### config.mk
export PLATFORM = ihp-sg13g2
export DESIGN_NAME = audio_out_scheduler
export DESIGN_NICKNAME = d
export VERILOG_FILES = /design/src/rtl/audio_out_scheduler.sv
export SDC_FILE = /design/constraint.sdc
export NUM_CORES = 1
export LEC_CHECK = 0
export BUFFER_PORTS_ARGS = -buffer_cell sg13g2_buf_2
export CORE_ASPECT_RATIO = 1.75
export CORE_MARGIN = 20
export CORE_UTILIZATION = 53
export CTS_CLUSTER_SIZE = 5
export DETAILED_ROUTE_END_ITERATION = 10
export GPL_ROUTABILITY_DRIVEN = 0
export GPL_TIMING_DRIVEN = 0
export PLACE_DENSITY_LB_ADDON = 0.2
export SKIP_LAST_GASP = 1
export SYNTH_ARGS = -nofsm -noshare
export SYNTH_HDL_FRONTEND = slang
export SYNTH_SLANG_ARGS = --single-unit
export TNS_END_PERCENT = 20
### constraint.sdc
create_clock -name in_clk_i -period 1.1 [get_ports in_clk_i]
set_clock_uncertainty 0.15 [all_clocks]
set_input_delay 0.11 -clock in_clk_i [delete_from_list [all_inputs] [get_ports in_clk_i]]
set_output_delay 0.11 -clock in_clk_i [all_outputs]
set_load 0.01 [all_outputs]
### src/rtl/audio_out_scheduler.sv
// Playback sequencer for the I2S sender: buffers host samples, fires the start
// strobe, and answers each sender request with one sample or silence.
module audio_out_scheduler #(
  parameter int DEPTH       = 4,
  parameter int PRIME_LEVEL = 2
) (
  input  logic                       in_clk_i,
  input  logic                       reset_i,
  input  logic                       start_i,
  input  logic                       stop_i,
  input  logic                       host_valid_i,
  input  logic [31:0]                host_data_i,
  output logic                       host_ready_o,
  input  logic                       sample_req_i,
  output logic                       audio_start_out_o,
  output logic                       out_valid_o,
  output logic [31:0]                out_data_o,
  output logic                       busy_o,
  output logic [$clog2(DEPTH):0]     fifo_level_o,
  output logic [7:0]                 underrun_count_o
);
  localparam int AW = $clog2(DEPTH);
  localparam int LW = AW + 1;

  typedef enum logic [1:0] {IDLE, PRIME, RUN, DRAIN} state_t;

  state_t          state_q, state_d;
  logic [AW-1:0]   wr_q, wr_d, rd_q, rd_d;
  logic [LW-1:0]   level_q, level_d;
  logic            host_ready_q, host_ready_d;
  logic            start_q, start_d;
  logic            out_valid_q, out_valid_d;
  logic [31:0]     out_data_q, out_data_d;
  logic [7:0]      und_q, und_d;
  logic [31:0]     mem [DEPTH];

  logic push, serve, pop;

  always_comb begin
    state_d      = state_q;
    wr_d         = wr_q;
    rd_d         = rd_q;
    level_d      = level_q;
    out_valid_d  = 1'b0;
    out_data_d   = out_data_q;
    start_d      = 1'b0;
    und_d        = und_q;
    host_ready_d = 1'b0;

    push  = host_valid_i && host_ready_q;
    serve = sample_req_i && (state_q == RUN || state_q == DRAIN);
    pop   = serve && (level_q != '0);

    if (push) wr_d = wr_q + AW'(1);
    if (serve) begin
      out_valid_d = 1'b1;
      if (pop) begin
        out_data_d = mem[rd_q];
        rd_d       = rd_q + AW'(1);
      end else begin
        out_data_d = 32'h0;
        // Silence in DRAIN is the expected tail, not an underrun.
        if (state_q == RUN && und_q != 8'hFF) und_d = und_q + 8'd1;
      end
    end
    if (push && !pop)      level_d = level_q + LW'(1);
    else if (pop && !push) level_d = level_q - LW'(1);

    case (state_q)
      IDLE:  if (start_i && !stop_i) begin
               state_d = PRIME;
               start_d = 1'b1;
               und_d   = 8'd0;
             end
      PRIME: if (stop_i)                             state_d = IDLE;
             else if (level_q >= LW'(PRIME_LEVEL))   state_d = RUN;
      RUN:   if (stop_i)                             state_d = DRAIN;
      DRAIN: if (level_q == '0)                      state_d = IDLE;
      default:                                       state_d = IDLE;
    endcase

    if (state_d == IDLE) begin
      wr_d    = '0;
      rd_d    = '0;
      level_d = '0;
    end

    // Registered ready must describe the cycle it is visible in.
    host_ready_d = (state_d == PRIME || state_d == RUN) && (level_d < LW'(DEPTH));
  end

  always_ff @(posedge in_clk_i) begin
    if (reset_i) begin
      state_q      <= IDLE;
      wr_q         <= '0;
      rd_q         <= '0;
      level_q      <= '0;
      host_ready_q <= 1'b0;
      start_q      <= 1'b0;
      out_valid_q  <= 1'b0;
      out_data_q   <= 32'h0;
      und_q        <= 8'd0;
    end else begin
      state_q      <= state_d;
      wr_q         <= wr_d;
      rd_q         <= rd_d;
      level_q      <= level_d;
      host_ready_q <= host_ready_d;
      start_q      <= start_d;
      out_valid_q  <= out_valid_d;
      out_data_q   <= out_data_d;
      und_q        <= und_d;
    end
  end

  always_ff @(posedge in_clk_i) begin
    if (!reset_i && push) mem[wr_q] <= host_data_i;
  end

  assign host_ready_o      = host_ready_q;
  assign audio_start_out_o = start_q;
  assign out_valid_o       = out_valid_q;
  assign out_data_o        = out_data_q;
  assign busy_o            = (state_q != IDLE);
  assign fifo_level_o      = level_q;
  assign underrun_count_o  = und_q;
endmodule

==> results of run 1 <==
## critical path, delay by kind of cell, from the launching register on
| family | cells | cell delay, ps |
|---|---|---|
| flops | 1 | 180 |
| compound gates | 1 | 140 |
| buf+inv | 2 | 220 |
| simple gates | 3 | 450 |
## layout make-up
cell class / count / share of cell area, %
clock buffers: 49 / 7.14
plain buffers: 38 / 4.49
inverters: 10 / 0.302
repair buffers: 195 / 14.1
clock inverters: 10 / 0.259
multi-input cells: 321 / 25.0
tie cells: 182 / 6.27
flip-flops and latches: 182 / 42.4
## sequential cells by signal, summed over array words and instances, names as in the netlist, named ones only
signal / count
audio_start_out_o: 1
host_ready_o: 1
state_q: 2
out_valid_o: 1
wr_q: 2
out_data_o: 32
fifo_level_o: 3
rd_q: 2
mem: 128
underrun_count_o: 8
## worst max path at each step
stage	start	endpoint	cells after the start
2_1_floorplan	host_ready_o	mem[3][10]	4
3_3_place_gp	host_ready_o	mem[0][4]	4
3_5_place_dp	host_ready_o	mem[1][8]	5
4_1_cts	host_ready_o	mem[1][8]	6
5_1_grt	host_ready_o	fifo_level_o[2]	6
6_report	host_ready_o	fifo_level_o[2]	6
## placed cells by master (no fill, tap or decap), types with 2 or more instances in the layout
| cell type | n |
|---|---|
| tiehi | 182 |
| dfrbpq_1 | 174 |
| mux2_1 | 122 |
| buf_2 | 88 |
| buf_8 | 62 |
| buf_16 | 47 |
| nor2_1 | 41 |
| buf_1 | 38 |
| dlygate4sd3_1 | 36 |
| a22oi_1 | 33 |
| mux4_1 | 32 |
| inv_1 | 17 |
| buf_4 | 11 |
| a21oi_1 | 10 |
| nor4_2 | 8 |
| mux2_2 | 8 |
| nor3_2 | 8 |
| dfrbpq_2 | 8 |
| o21ai_1 | 7 |
| nand3_1 | 7 |
| nand2_1 | 6 |
| nor3_1 | 5 |
| xnor2_1 | 5 |
| or4_1 | 4 |
| nor2_2 | 3 |
| nor2b_1 | 3 |
| nand4_1 | 3 |
| and2_1 | 3 |
| inv_2 | 2 |
| nand2_2 | 2 |
| and4_1 | 2 |
## repair_timing
action,4_1_cts,5_1_grt
setup endpoints to repair,181,181
setup buffers,25,18
hold endpoints to repair,135,7
hold buffers,34,2
gates resized for setup,130,40
pin swaps,11,29
## logic make-up after synthesis
logic type,synth area share (%)
compound gates,3.56
simple gates,6.44
xor+xnor,0.591
buf+inv,4.49
other cells,0.0492
flops,60.5
mux,24.4
## through the flow
step	instance area [um2]	utilization (%)	setup WS (ps)
floorplan	16100	-	-106
global placement	16800	62.1	-299
CTS	20400	75.5	-119
detailed placement	17100	62.9	-639
global route	21100	77.7	-221
finish	21100	77.7	-188
## power by group through the flow
| stage | logic (W) | registers [W] | clock network [W] |
|---|---|---|---|
| 6_report | 0.000946 | 0.00959 | 0.00648 |
| 5_1_grt | 0.00101 | 0.00961 | 0.00678 |
| 4_1_cts | 0.000886 | 0.00958 | 0.00648 |
| 3_5_place_dp | 0.000769 | 0.00965 | 0 |
| 3_3_place_gp | 0.000736 | 0.00963 | 0 |
| 2_1_floorplan | 0.000603 | 0.00961 | 0 |
## synth_stat cells, types with 2 or more instances
master    instances
dfrbpq_1        182
mux2_1          122
nor2_1           44
a22oi_1          33
mux4_1           32
buf_1            15
buf_8            14
buf_2            12
nor3_1           12
a21oi_1          10
inv_1             9
mux2_2            8
nand2_1           7
nand3_1           7
o21ai_1           7
xnor2_1           5
and2_1            4
buf_4             4
nor2b_1           4
nor4_1            4
nor4_2            4
or4_1             4
nand4_1           3
and4_1            2
## per-layer routing
| metal | wire length, um | part of all wire [%] | GRT usage (%) | up-vias |
|---|---|---|---|---|
| Metal1 | - | - | - | 2919 |
| Metal2 | 18700 | 59 | 26.9 | 2724 |
| Metal3 | 12000 | 37 | 13.0 | 148 |
| Metal4 | 1230 | 3.9 | 0.104 | 0 |
| Metal5 | 0 | 0 | 0 | - |
==> impl_results.rst, run 1 <==
.. list-table::
   :header-rows: 1

   * - Metric
     - Value
   * - Vias in the first global route
     - 6059
   * - RSZ-0062 raised after global routing
     - yes
   * - CP startpoint kind
     - register
   * - Cell type with the highest aggregate area in the netlist
     - dfrbpq_1
   * - Total of endpoints with negative setup slack in the final report
     - 172
   * - Per-instance average area after synthesis
     - 26.4 um2
   * - Vert. Die Dim
     - 261 um
   * - Number of warnings issued by yosys
     - 1
   * - Count of routing violations after the opening detailed-route iteration
     - 373
   * - Worst-Margin Slew
     - 243 ps
   * - Root Buffer Master
     - buf_8
   * - Setup slack on the worst flop-to-flop path
     - -190 ps
   * - Multi-input gate area in the final layout
     - 5270 um2
   * - Number of antenna repair diodes
     - 0
   * - Post-synth design cell area
     - 14700 um2
   * - Hold violation total from the final report
     - 0
   * - Count of inserted tapcells
     - 0
   * - Number of nets in the layout
     - 1017
   * - Setup TNS
     - -15060 ps
   * - Synth top area cells
     - dfrbpq_1 60%, mux2_1 15%, mux4_1 8.3%, a22oi_1 2.4%, buf_8 2.2%
   * - Crit path kind
     - reg -> reg
   * - FF+latch count, synth
     - 182
   * - Proportion of layout cells with a drive suffix above 1
     - 25.3%
   * - TritonCTS clock tree
     - done
   * - Proportion of power drawn by flip-flops and latches
     - 56.3%
   * - Number of pins exceeding their max-slew limit in the final report
     - 0
   * - Power Density
     - 808 nW/um2
   * - Worst r2r path cells
     - 6
   * - Fraction of post-synthesis cell area in the top cell type by area
     - 60.5%
   * - Comb power frac
     - 5.6%
   * - Tot GR Track Use
     - 9.57%
   * - Seq. cell area
     - 8930 um2
   * - Routed via count
     - 5791
   * - Hold_ws
     - 1.76 ps
   * - CTS Buf Count
     - 49
   * - Pins over their fanout limit
     - 1
   * - Relative slew slack
     - 90.3%
   * - Final routed DRC violation total
     - 0
   * - Total gr overflow
     - 0
   * - Max capacitance violation total
     - 0
   * - Slowest stage delay, CP
     - 250 ps
   * - H-Tree Level Count
     - 5
   * - Violated checks
     - max-fanout violations, negative setup slack
   * - Post-route fraction of the period consumed by the critical path
     - 117%
   * - Most frequent cell on the critical path
     - buf_1
   * - Insertion delay of the later-clocked pin in the worst-skew pair
     - 370 ps
   * - CTS sink count
     - 182
   * - Cell total after placement
     - 856
   * - Status
     - finished, violations left
   * - Hold worst-path end
     - underrun_count_o[1]
   * - Routed Wire Length
     - 31.9 mm
   * - Syn-to-layout area delta
     - 42.8%
   * - Avg Vias per Cell
     - 5.87
   * - Path category of the worst min-delay check
     - in -> reg
   * - Estimated wirelength of the detail-placed design
     - 20.8 mm
   * - Maximum vdd ir drop
     - 21200 uV
   * - Leakage power
     - 589 nW
   * - Count of boundary I/O pins
     - 85
   * - Placement row count
     - 57
   * - Min-Delay Path Depth
     - 4
   * - Internal Pwr Total
     - 0.0144 W
   * - First-pass GRT wire length
     - 46.7 mm
   * - Number of buffers on the longest clock path
     - 3
   * - Switching power summed over all nets
     - 0.00263 W
   * - RR Startpoint
     - host_ready_o
   * - Largest net degree at the start of global routing
     - 17
   * - Top_reg_cell synth
     - dfrbpq_1
   * - Net Sw Frac
     - 15.4%
   * - Clock network fraction of total power
     - 38.1%
   * - DR pass1 iterations
     - 4
   * - Count of mapped cells out of synthesis
     - 559
   * - PnR worst setup slack
     - -188 ps
   * - Required time of the critical path
     - 1170 ps
   * - Clock slew at reported path FFs
     - 30 ps
   * - Final antenna-violating net count
     - 0
   * - Peak clock frequency supported by timing
     - 0.777 GHz
   * - Worst Min Path Start
     - reset_i
   * - Full die area
     - 43300 um2
   * - Sequential share of the synthesized area
     - 60.5%
   * - Type of element capturing the critical path
     - register
   * - Die width
     - 166 um
   * - Number of antenna violations at the first check in global routing
     - 0
   * - Largest fanout of any net on the critical path
     - 6
   * - Number of distinct library cells after synthesis
     - 35
   * - Cells along the critical path
     - buf_1, and2_1, buf_1, a21oi_1, or4_1, nor3_1
   * - Endpoint arrival time on the critical path
     - 1360 ps
   * - Filler instances
     - 969
   * - Filler-free cell count of the finished design
     - 987
   * - Core ar.
     - 27100 um2
   * - Worst flop-to-flop path endpoint
     - fifo_level_o[2]
   * - Min cycle time layout
     - 1290 ps
   * - Slowest cell on the critical path
     - or4_1
   * - Per-cell routed wire length
     - 32.4 um
   * - Starting utilization of the core area
     - 54.4%
   * - Total power after layout
     - 0.0170 W
   * - Number of I/O port buffers
     - 83
Note: power is estimated with default switching activity, not from simulation.
==> inputs of run 2 (changes only) <==
Settings changed: GPL_TIMING_DRIVEN 0 to unset.
==> impl_results.rst, run 2 (synthesized netlist as in run 1, its figures left out) <==
.. list-table::
   :header-rows: 1

   * - Metric
     - Value
   * - CTS Buf Count
     - 49 (unchanged)
   * - Filler instances
     - 1046 (was 969)
   * - Syn-to-layout area delta
     - 36.2% (was 42.8%)
   * - CTS sink count
     - 182 (unchanged)
   * - H-Tree Level Count
     - 5 (unchanged)
   * - Violated checks
     - negative hold slack, max-fanout violations, negative setup slack (was max-fanout violations, negative setup slack)
   * - Final routed DRC violation total
     - 0 (unchanged)
   * - Full die area
     - 43300 um2 (unchanged)
   * - Relative slew slack
     - 90.3% (about the same)
   * - Core ar.
     - 27100 um2 (unchanged)
   * - Worst-Margin Slew
     - 244 ps (was 243 ps)
   * - Number of antenna violations at the first check in global routing
     - 0 (unchanged)
   * - First-pass GRT wire length
     - 43.1 mm (was 46.7 mm)
   * - Metal3 routed WL
     - 10.9 mm (was 12.0 mm)
   * - Max capacitance violation total
     - 0 (unchanged)
   * - Endpoint arrival time on the critical path
     - 1300 ps (was 1360 ps)
   * - Total power after layout
     - 0.0169 W (was 0.0170 W)
   * - Commonest non-fill, non-tap cell in the layout
     - tiehi (unchanged)
   * - Peak clock frequency supported by timing
     - 0.828 GHz (was 0.777 GHz)
   * - Register name with the most flops
     - mem (unchanged)
   * - Largest net degree at the start of global routing
     - 17 (unchanged)
   * - Pins over their fanout limit
     - 1 (unchanged)
   * - Vias in the first global route
     - 5954 (was 6059)
   * - Hold_ws
     - -183 ps (was 1.76 ps)
   * - Per-cell routed wire length
     - 27.9 um (was 32.4 um)
   * - Hold buffer count at CTS
     - 38 (was 34)
   * - CP startpoint kind
     - primary input (was register)
   * - Vert. Die Dim
     - 261 um (unchanged)
   * - Proportion of layout cells with a drive suffix above 1
     - 22.6% (was 25.3%)
   * - Hold violation total from the final report
     - 4 (was 0)
   * - Post-route fraction of the period consumed by the critical path
     - 110% (was 117%)
   * - DRT Metal2 WL
     - 16.4 mm (was 18.7 mm)
   * - Routed via count
     - 5562 (was 5791)
   * - Final design instance area without fill
     - 20100 um2 (was 21100 um2)
   * - Number of antenna repair diodes
     - 0 (unchanged)
   * - Routed Wire Length
     - 27.7 mm (was 31.9 mm)
   * - Path category of the worst min-delay check
     - in -> reg (unchanged)
   * - Leakage power
     - 619 nW (was 589 nW)
   * - Maximum vdd ir drop
     - 11900 uV (was 21200 uV)
   * - Min cycle time layout
     - 1210 ps (was 1290 ps)
   * - DR pass1 iterations
     - 4 (unchanged)
   * - TritonCTS clock tree
     - done (unchanged)
   * - Status
     - finished, violations left (unchanged)
   * - Number of pins exceeding their max-slew limit in the final report
     - 0 (unchanged)
   * - Starting utilization of the core area
     - 54.4% (unchanged)
   * - Number of nets in the layout
     - 1021 (was 1017)
   * - PnR worst setup slack
     - -108 ps (was -188 ps)
   * - Flip-flop count of the largest register after layout
     - 128 (unchanged)
   * - Count of boundary I/O pins
     - 85 (unchanged)
   * - Clock slew at reported path FFs
     - 30 ps (about the same)
   * - Placement row count
     - 57 (unchanged)
   * - Count of routing violations after the opening detailed-route iteration
     - 239 (was 373)
   * - Worst setup slack after placement
     - -99.9 ps (was -639 ps)
   * - Seq. cell area
     - 8930 um2 (about the same)
   * - Final antenna-violating net count
     - 0 (unchanged)
   * - Avg Vias per Cell
     - 5.61 (was 5.87)
   * - Estimated wirelength of the detail-placed design
     - 20.1 mm (was 20.8 mm)
   * - Die width
     - 166 um (unchanged)
   * - Highest routing layer actually used
     - Metal4 (unchanged)
   * - Root Buffer Master
     - buf_8 (unchanged)
   * - Total of endpoints with negative setup slack in the final report
     - 154 (was 172)
   * - Tot GR Track Use
     - 8.70% (was 9.57%)
   * - Crit path kind
     - in -> reg (was reg -> reg)
   * - Total gr overflow
     - 0 (unchanged)
   * - Multi-input gate area in the final layout
     - 5200 um2 (was 5270 um2)
   * - Area after detailed placement
     - 17600 um2 (was 17100 um2)
   * - Most frequent cells in the layout
     - 182 x tiehi, 177 x dfrbpq_1, 122 x mux2_1, 104 x buf_2, 63 x buf_8 (was 182 x tiehi, 174 x dfrbpq_1, 122 x mux2_1, 88 x buf_2, 62 x buf_8)
   * - Insertion delay of the later-clocked pin in the worst-skew pair
     - 370 ps (about the same)
   * - Detailed-routed wire length on Metal4
     - 455 um (was 1.23 mm)
   * - Required time of the critical path
     - 1190 ps (was 1170 ps)
   * - Setup slack on the worst flop-to-flop path
     - -100 ps (was -190 ps)
   * - Type of element capturing the critical path
     - register (unchanged)
   * - RSZ-0062 raised after global routing
     - yes (unchanged)
   * - Count of inserted tapcells
     - 0 (unchanged)
   * - Largest fanout of any net on the critical path
     - 5 (was 6)
   * - Number of buffers on the longest clock path
     - 3 (unchanged)
   * - Number of I/O port buffers
     - 84 (was 83)
   * - Power Density
     - 844 nW/um2 (was 808 nW/um2)
==> run 2: cell count changes in the layout (fill, tap and decap cells not counted), moves of 4 or more <==
cell	before	now
nor4_1	0	4
buf_2	88	104
nor4_2	8	4
buf_1	38	55
buf_4	11	4
buf_16	47	22
==> run 2: what timing repair did <==
action | 4_1_cts | 5_1_grt
setup buffers | 13 | 3
gates resized for setup | 19 | 10
pin swaps | 6 | 3
hold endpoints to repair | 135 | 4
endpoints found under the setup margin | 162 | 173
cloned | 0 | 0
==> run 2: worst max-delay path, stage by stage <==
cell,delay [ps]
buf_2,90
dlygate4sd3_1,430
buf_1,140
dlygate4sd3_1,450
a21oi_1,80
==> run 2: routing by layer <==
layer	up-vias	global-route usage, %
Metal5	-	0
Metal4	0	0.114
Metal3	87	12.0
Metal2	2562	24.1
Metal1	2913	-
==> run 2: final timing paths <==
path / start / endpoint / cells past startpoint
hold / removal: host_data_i[1] / mem[3][1] / 2
setup reg to reg: host_ready_o / mem[2][30] / 6
hold reg to reg: underrun_count_o[7] / underrun_count_o[7] / 2
setup / recovery: reset_i / state_q[1] / 5
==> run 2: report_power, final <==
part           switching, W  internal, W  total (W)
Clock               0.00210      0.00434    0.00644
Sequential         0.000131      0.00946    0.00959
Combinational      0.000331     0.000576   0.000908
==> run 2: final cells by class <==
cell class | instances | area share, %
Clock buffer | 49 | 7.49
Timing Repair Buffer | 237 | 15.0
Multi-Input combinational cell | 321 | 25.9
Inverter | 10 | 0.316
Clock inverter | 10 | 0.271
Sequential cell | 182 | 44.5
Tie cell | 182 | 6.58
==> run 2: per-stage QoR <==
| stage | TNS, ps | util [%] | cells |
|---|---|---|---|
| 5_1_grt | -19130 | 74.1 | 991 |
| 3_3_place_gp | -4770 | 64.8 | 878 |
| 6_report | -11070 | 74.1 | 991 |
| 2_1_floorplan | -14190 | - | 740 |
| 3_5_place_dp | -7880 | 64.8 | 878 |
| 4_1_cts | -8910 | 73.8 | 988 |
==> inputs of run 3 (changes only) <==
Settings changed: CELL_PAD_IN_SITES_DETAIL_PLACEMENT set to 0, CELL_PAD_IN_SITES_GLOBAL_PLACEMENT set to 1, CORE_UTILIZATION 53 to 45, RECOVER_POWER set to 50.
==> impl_results.rst, run 3 (synthesized netlist as in run 1, its figures left out) <==
.. list-table::
   :header-rows: 1

   * - Metric
     - Value
   * - Multi-input gate area in the final layout
     - 5270 um2 (was 5200 um2)
   * - Endpoint arrival time on the critical path
     - 1290 ps (was 1300 ps)
   * - Violated checks
     - max-fanout violations, negative setup slack (was negative hold slack, max-fanout violations, negative setup slack)
   * - Largest net degree at the start of global routing
     - 17 (unchanged)
   * - Count of routing violations after the opening detailed-route iteration
     - 207 (was 239)
   * - Routed Wire Length
     - 28.0 mm (was 27.7 mm)
   * - Number of buffers on the longest clock path
     - 3 (unchanged)
   * - Worst r2r path cells
     - 5 (was 6)
   * - Insertion delay of the later-clocked pin in the worst-skew pair
     - 370 ps (about the same)
   * - Number of I/O port buffers
     - 84 (unchanged)
   * - Min cycle time layout
     - 1190 ps (was 1210 ps)
   * - First-pass GRT wire length
     - 42.1 mm (was 43.1 mm)
   * - Routed via count
     - 5452 (was 5562)
   * - Relative slew slack
     - 91.2% (was 90.3%)
   * - CP startpoint kind
     - register (was primary input)
   * - Proportion of layout cells with a drive suffix above 1
     - 22.5% (was 22.6%)
   * - H-Tree Level Count
     - 5 (unchanged)
   * - Filler instances
     - 1500 (was 1046)
   * - Number of nets in the layout
     - 1028 (was 1021)
   * - Hold worst-path end
     - mem[3][1] (unchanged)
   * - Seq. cell area
     - 8930 um2 (about the same)
   * - Full die area
     - 49400 um2 (was 43300 um2)
   * - RR Startpoint
     - host_ready_o (unchanged)
   * - Net Sw Frac
     - 15.2% (was 15.1%)
   * - Total of endpoints with negative setup slack in the final report
     - 136 (was 154)
   * - Clock network fraction of total power
     - 38.1% (was 38.0%)
   * - Internal Pwr Total
     - 0.0144 W (about the same)
   * - Post-route fraction of the period consumed by the critical path
     - 108% (was 110%)
   * - Comb power frac
     - 5.5% (was 5.4%)
   * - Final routed DRC violation total
     - 0 (unchanged)
   * - Per-cell routed wire length
     - 28.1 um (was 27.9 um)
   * - Filler-free cell count of the finished design
     - 998 (was 991)
   * - CTS Buf Count
     - 49 (unchanged)
   * - Vias in the first global route
     - 5864 (was 5954)
   * - Flip-flop count of the largest register after layout
     - 128 (unchanged)
   * - Slowest cell on the critical path
     - dfrbpq_2 (was dlygate4sd3_1)
   * - Final antenna-violating net count
     - 0 (unchanged)
   * - Maximum vdd ir drop
     - 16800 uV (was 11900 uV)
   * - RSZ-0062 raised after global routing
     - yes (unchanged)
   * - Root Buffer Master
     - buf_8 (unchanged)
   * - TritonCTS clock tree
     - done (unchanged)
   * - Register name with the most flops
     - mem (unchanged)
   * - Cells along the critical path
     - nand2_2, nor4_2, buf_2, buf_8, mux2_1 (was buf_2, dlygate4sd3_1, buf_1, dlygate4sd3_1, a21oi_1)
   * - Switching power summed over all nets
     - 0.00258 W (was 0.00257 W)
   * - Setup slack on the worst flop-to-flop path
     - -90 ps (was -100 ps)
   * - Slowest stage delay, CP
     - 190 ps (was 450 ps)
   * - Syn-to-layout area delta
     - 38.2% (was 36.2%)
   * - Avg Vias per Cell
     - 5.46 (was 5.61)
   * - Number of antenna repair diodes
     - 0 (unchanged)
   * - Type of element capturing the critical path
     - register (unchanged)
   * - Largest fanout of any net on the critical path
     - 6 (was 5)
   * - Vert. Die Dim
     - 279 um (was 261 um)
   * - Bufs and invs on worst path
     - 2 (was 4)
   * - Cell total after placement
     - 889 (was 878)
   * - Count of inserted tapcells
     - 0 (unchanged)
   * - Leakage power
     - 887 nW (was 619 nW)
   * - Number of antenna violations at the first check in global routing
     - 0 (unchanged)
   * - Hold violation total from the final report
     - 0 (was 4)
   * - PnR worst setup slack
     - -91.0 ps (was -108 ps)
   * - Final design instance area without fill
     - 20400 um2 (was 20100 um2)
   * - CTS sink count
     - 182 (unchanged)
   * - Path category of the worst min-delay check
     - in -> reg (unchanged)
   * - Clock slew at reported path FFs
     - 30 ps (about the same)
   * - Core ar.
     - 31900 um2 (was 27100 um2)
   * - Pins over their fanout limit
     - 1 (unchanged)
   * - Worst setup slack after placement
     - -104 ps (was -99.9 ps)
   * - Total gr overflow
     - 0 (unchanged)
   * - Count of boundary I/O pins
     - 85 (unchanged)
   * - Most frequent cells in the layout
     - 182 x tiehi, 174 x dfrbpq_1, 122 x mux2_1, 80 x buf_8, 77 x buf_1 (was 182 x tiehi, 177 x dfrbpq_1, 122 x mux2_1, 104 x buf_2, 63 x buf_8)
   * - Final core area utilization
     - 63.8% (was 74.1%)
   * - Area after detailed placement
     - 17800 um2 (was 17600 um2)
   * - Peak clock frequency supported by timing
     - 0.840 GHz (was 0.828 GHz)
   * - Power Density
     - 833 nW/um2 (was 844 nW/um2)
   * - Die width
     - 177 um (was 166 um)
   * - Tot GR Track Use
     - 7.66% (was 8.70%)
   * - Min-Delay Path Depth
     - 4 (was 2)
   * - Proportion of power drawn by flip-flops and latches
     - 56.5% (was 56.6%)
   * - Required time of the critical path
     - 1200 ps (was 1190 ps)
   * - Commonest non-fill, non-tap cell in the layout
     - tiehi (unchanged)
   * - DR pass1 iterations
     - 4 (unchanged)
   * - Crit path max-delay family
     - simple AND/OR/NAND/NOR gates (was buffers and inverters)
   * - Worst Min Path Start
     - reset_i (was host_data_i[1])
   * - Placement row count
     - 62 (was 57)
   * - Crit path kind
     - reg -> reg (was in -> reg)
   * - Worst-Margin Slew
     - 221 ps (was 244 ps)
   * - Status
     - finished, violations left (unchanged)
   * - Max capacitance violation total
     - 0 (unchanged)
   * - Number of pins exceeding their max-slew limit in the final report
     - 0 (unchanged)
   * - Worst flop-to-flop path endpoint
     - mem[0][17] (was mem[2][30])
   * - Starting utilization of the core area
     - 46.1% (was 54.4%)
   * - Estimated wirelength of the detail-placed design
     - 20.5 mm (was 20.1 mm)
[run 3: cell count changes in the layout (fill, tap and decap cells not counted), sizes merged]
cell         before  now
dlygate4sd3      38   35
buf             248  258
[run 3: how the worst max path moves through the flow]
stage                          endpoint  slack (ps)             from  depth (start not counted)
after floorplan              mem[3][10]        -110     host_ready_o                          4
after global placement    out_data_o[5]         -60       state_q[1]                          6
after detailed placement  out_data_o[2]        -100       state_q[1]                          6
after CTS                    mem[0][17]        -100     host_ready_o                          5
after global routing           register        -150  fifo_level_o[2]                          6
final                        mem[0][17]         -90     host_ready_o                          5
[run 3: power by group through the flow]
stage          logic [W]  clock network [W]  registers, W
2_1_floorplan   0.000603                  0       0.00961
3_3_place_gp    0.000781                  0       0.00964
5_1_grt          0.00101            0.00685       0.00961
4_1_cts         0.000884            0.00655       0.00958
3_5_place_dp    0.000797                  0       0.00966
6_report        0.000928            0.00646       0.00959
[run 3: area by class of cell]
type | instances | area share, %
clock inverters | 10 | 0.267
tie cells | 182 | 6.48
clock buffers | 49 | 7.38
inverters | 10 | 0.347
repair buffers | 244 | 15.8
flip-flops and latches | 182 | 43.8
multi-input cells | 321 | 25.9
[run 3: worst min-delay path: stages]
cell	delay [ps]
buf_2	100
nor4_2	70
buf_8	100
mux2_1	100
[run 3: routing by layer]
layer	part of all wire [%]	global-route usage, %	routed length (um)
Metal3	39	10.6	11000
Metal2	59	21.3	16600
Metal4	1.4	0	393
Metal5	0.13	0	36
[run 3: stage by stage]
| stage | hold slack, ps | TNS [ps] | power (W) |
|---|---|---|---|
| 2_1_floorplan | 89.1 | -14190 | 0.0102 |
| 3_3_place_gp | 135 | -3360 | 0.0104 |
| 3_5_place_dp | 146 | -7830 | 0.0105 |
| 4_1_cts | -203 | -8080 | 0.0170 |
| 5_1_grt | 2.79 | -13460 | 0.0175 |
| 6_report | 20.3 | -5130 | 0.0170 |
[run 3: what timing repair did]
action                                  CTS  global route
hold buffers                             34             1
gates resized for setup                  10            47
endpoints found under the setup margin  175           183
pin swaps                                 1            18
setup buffers                             2            13
hold endpoints to repair                137             4
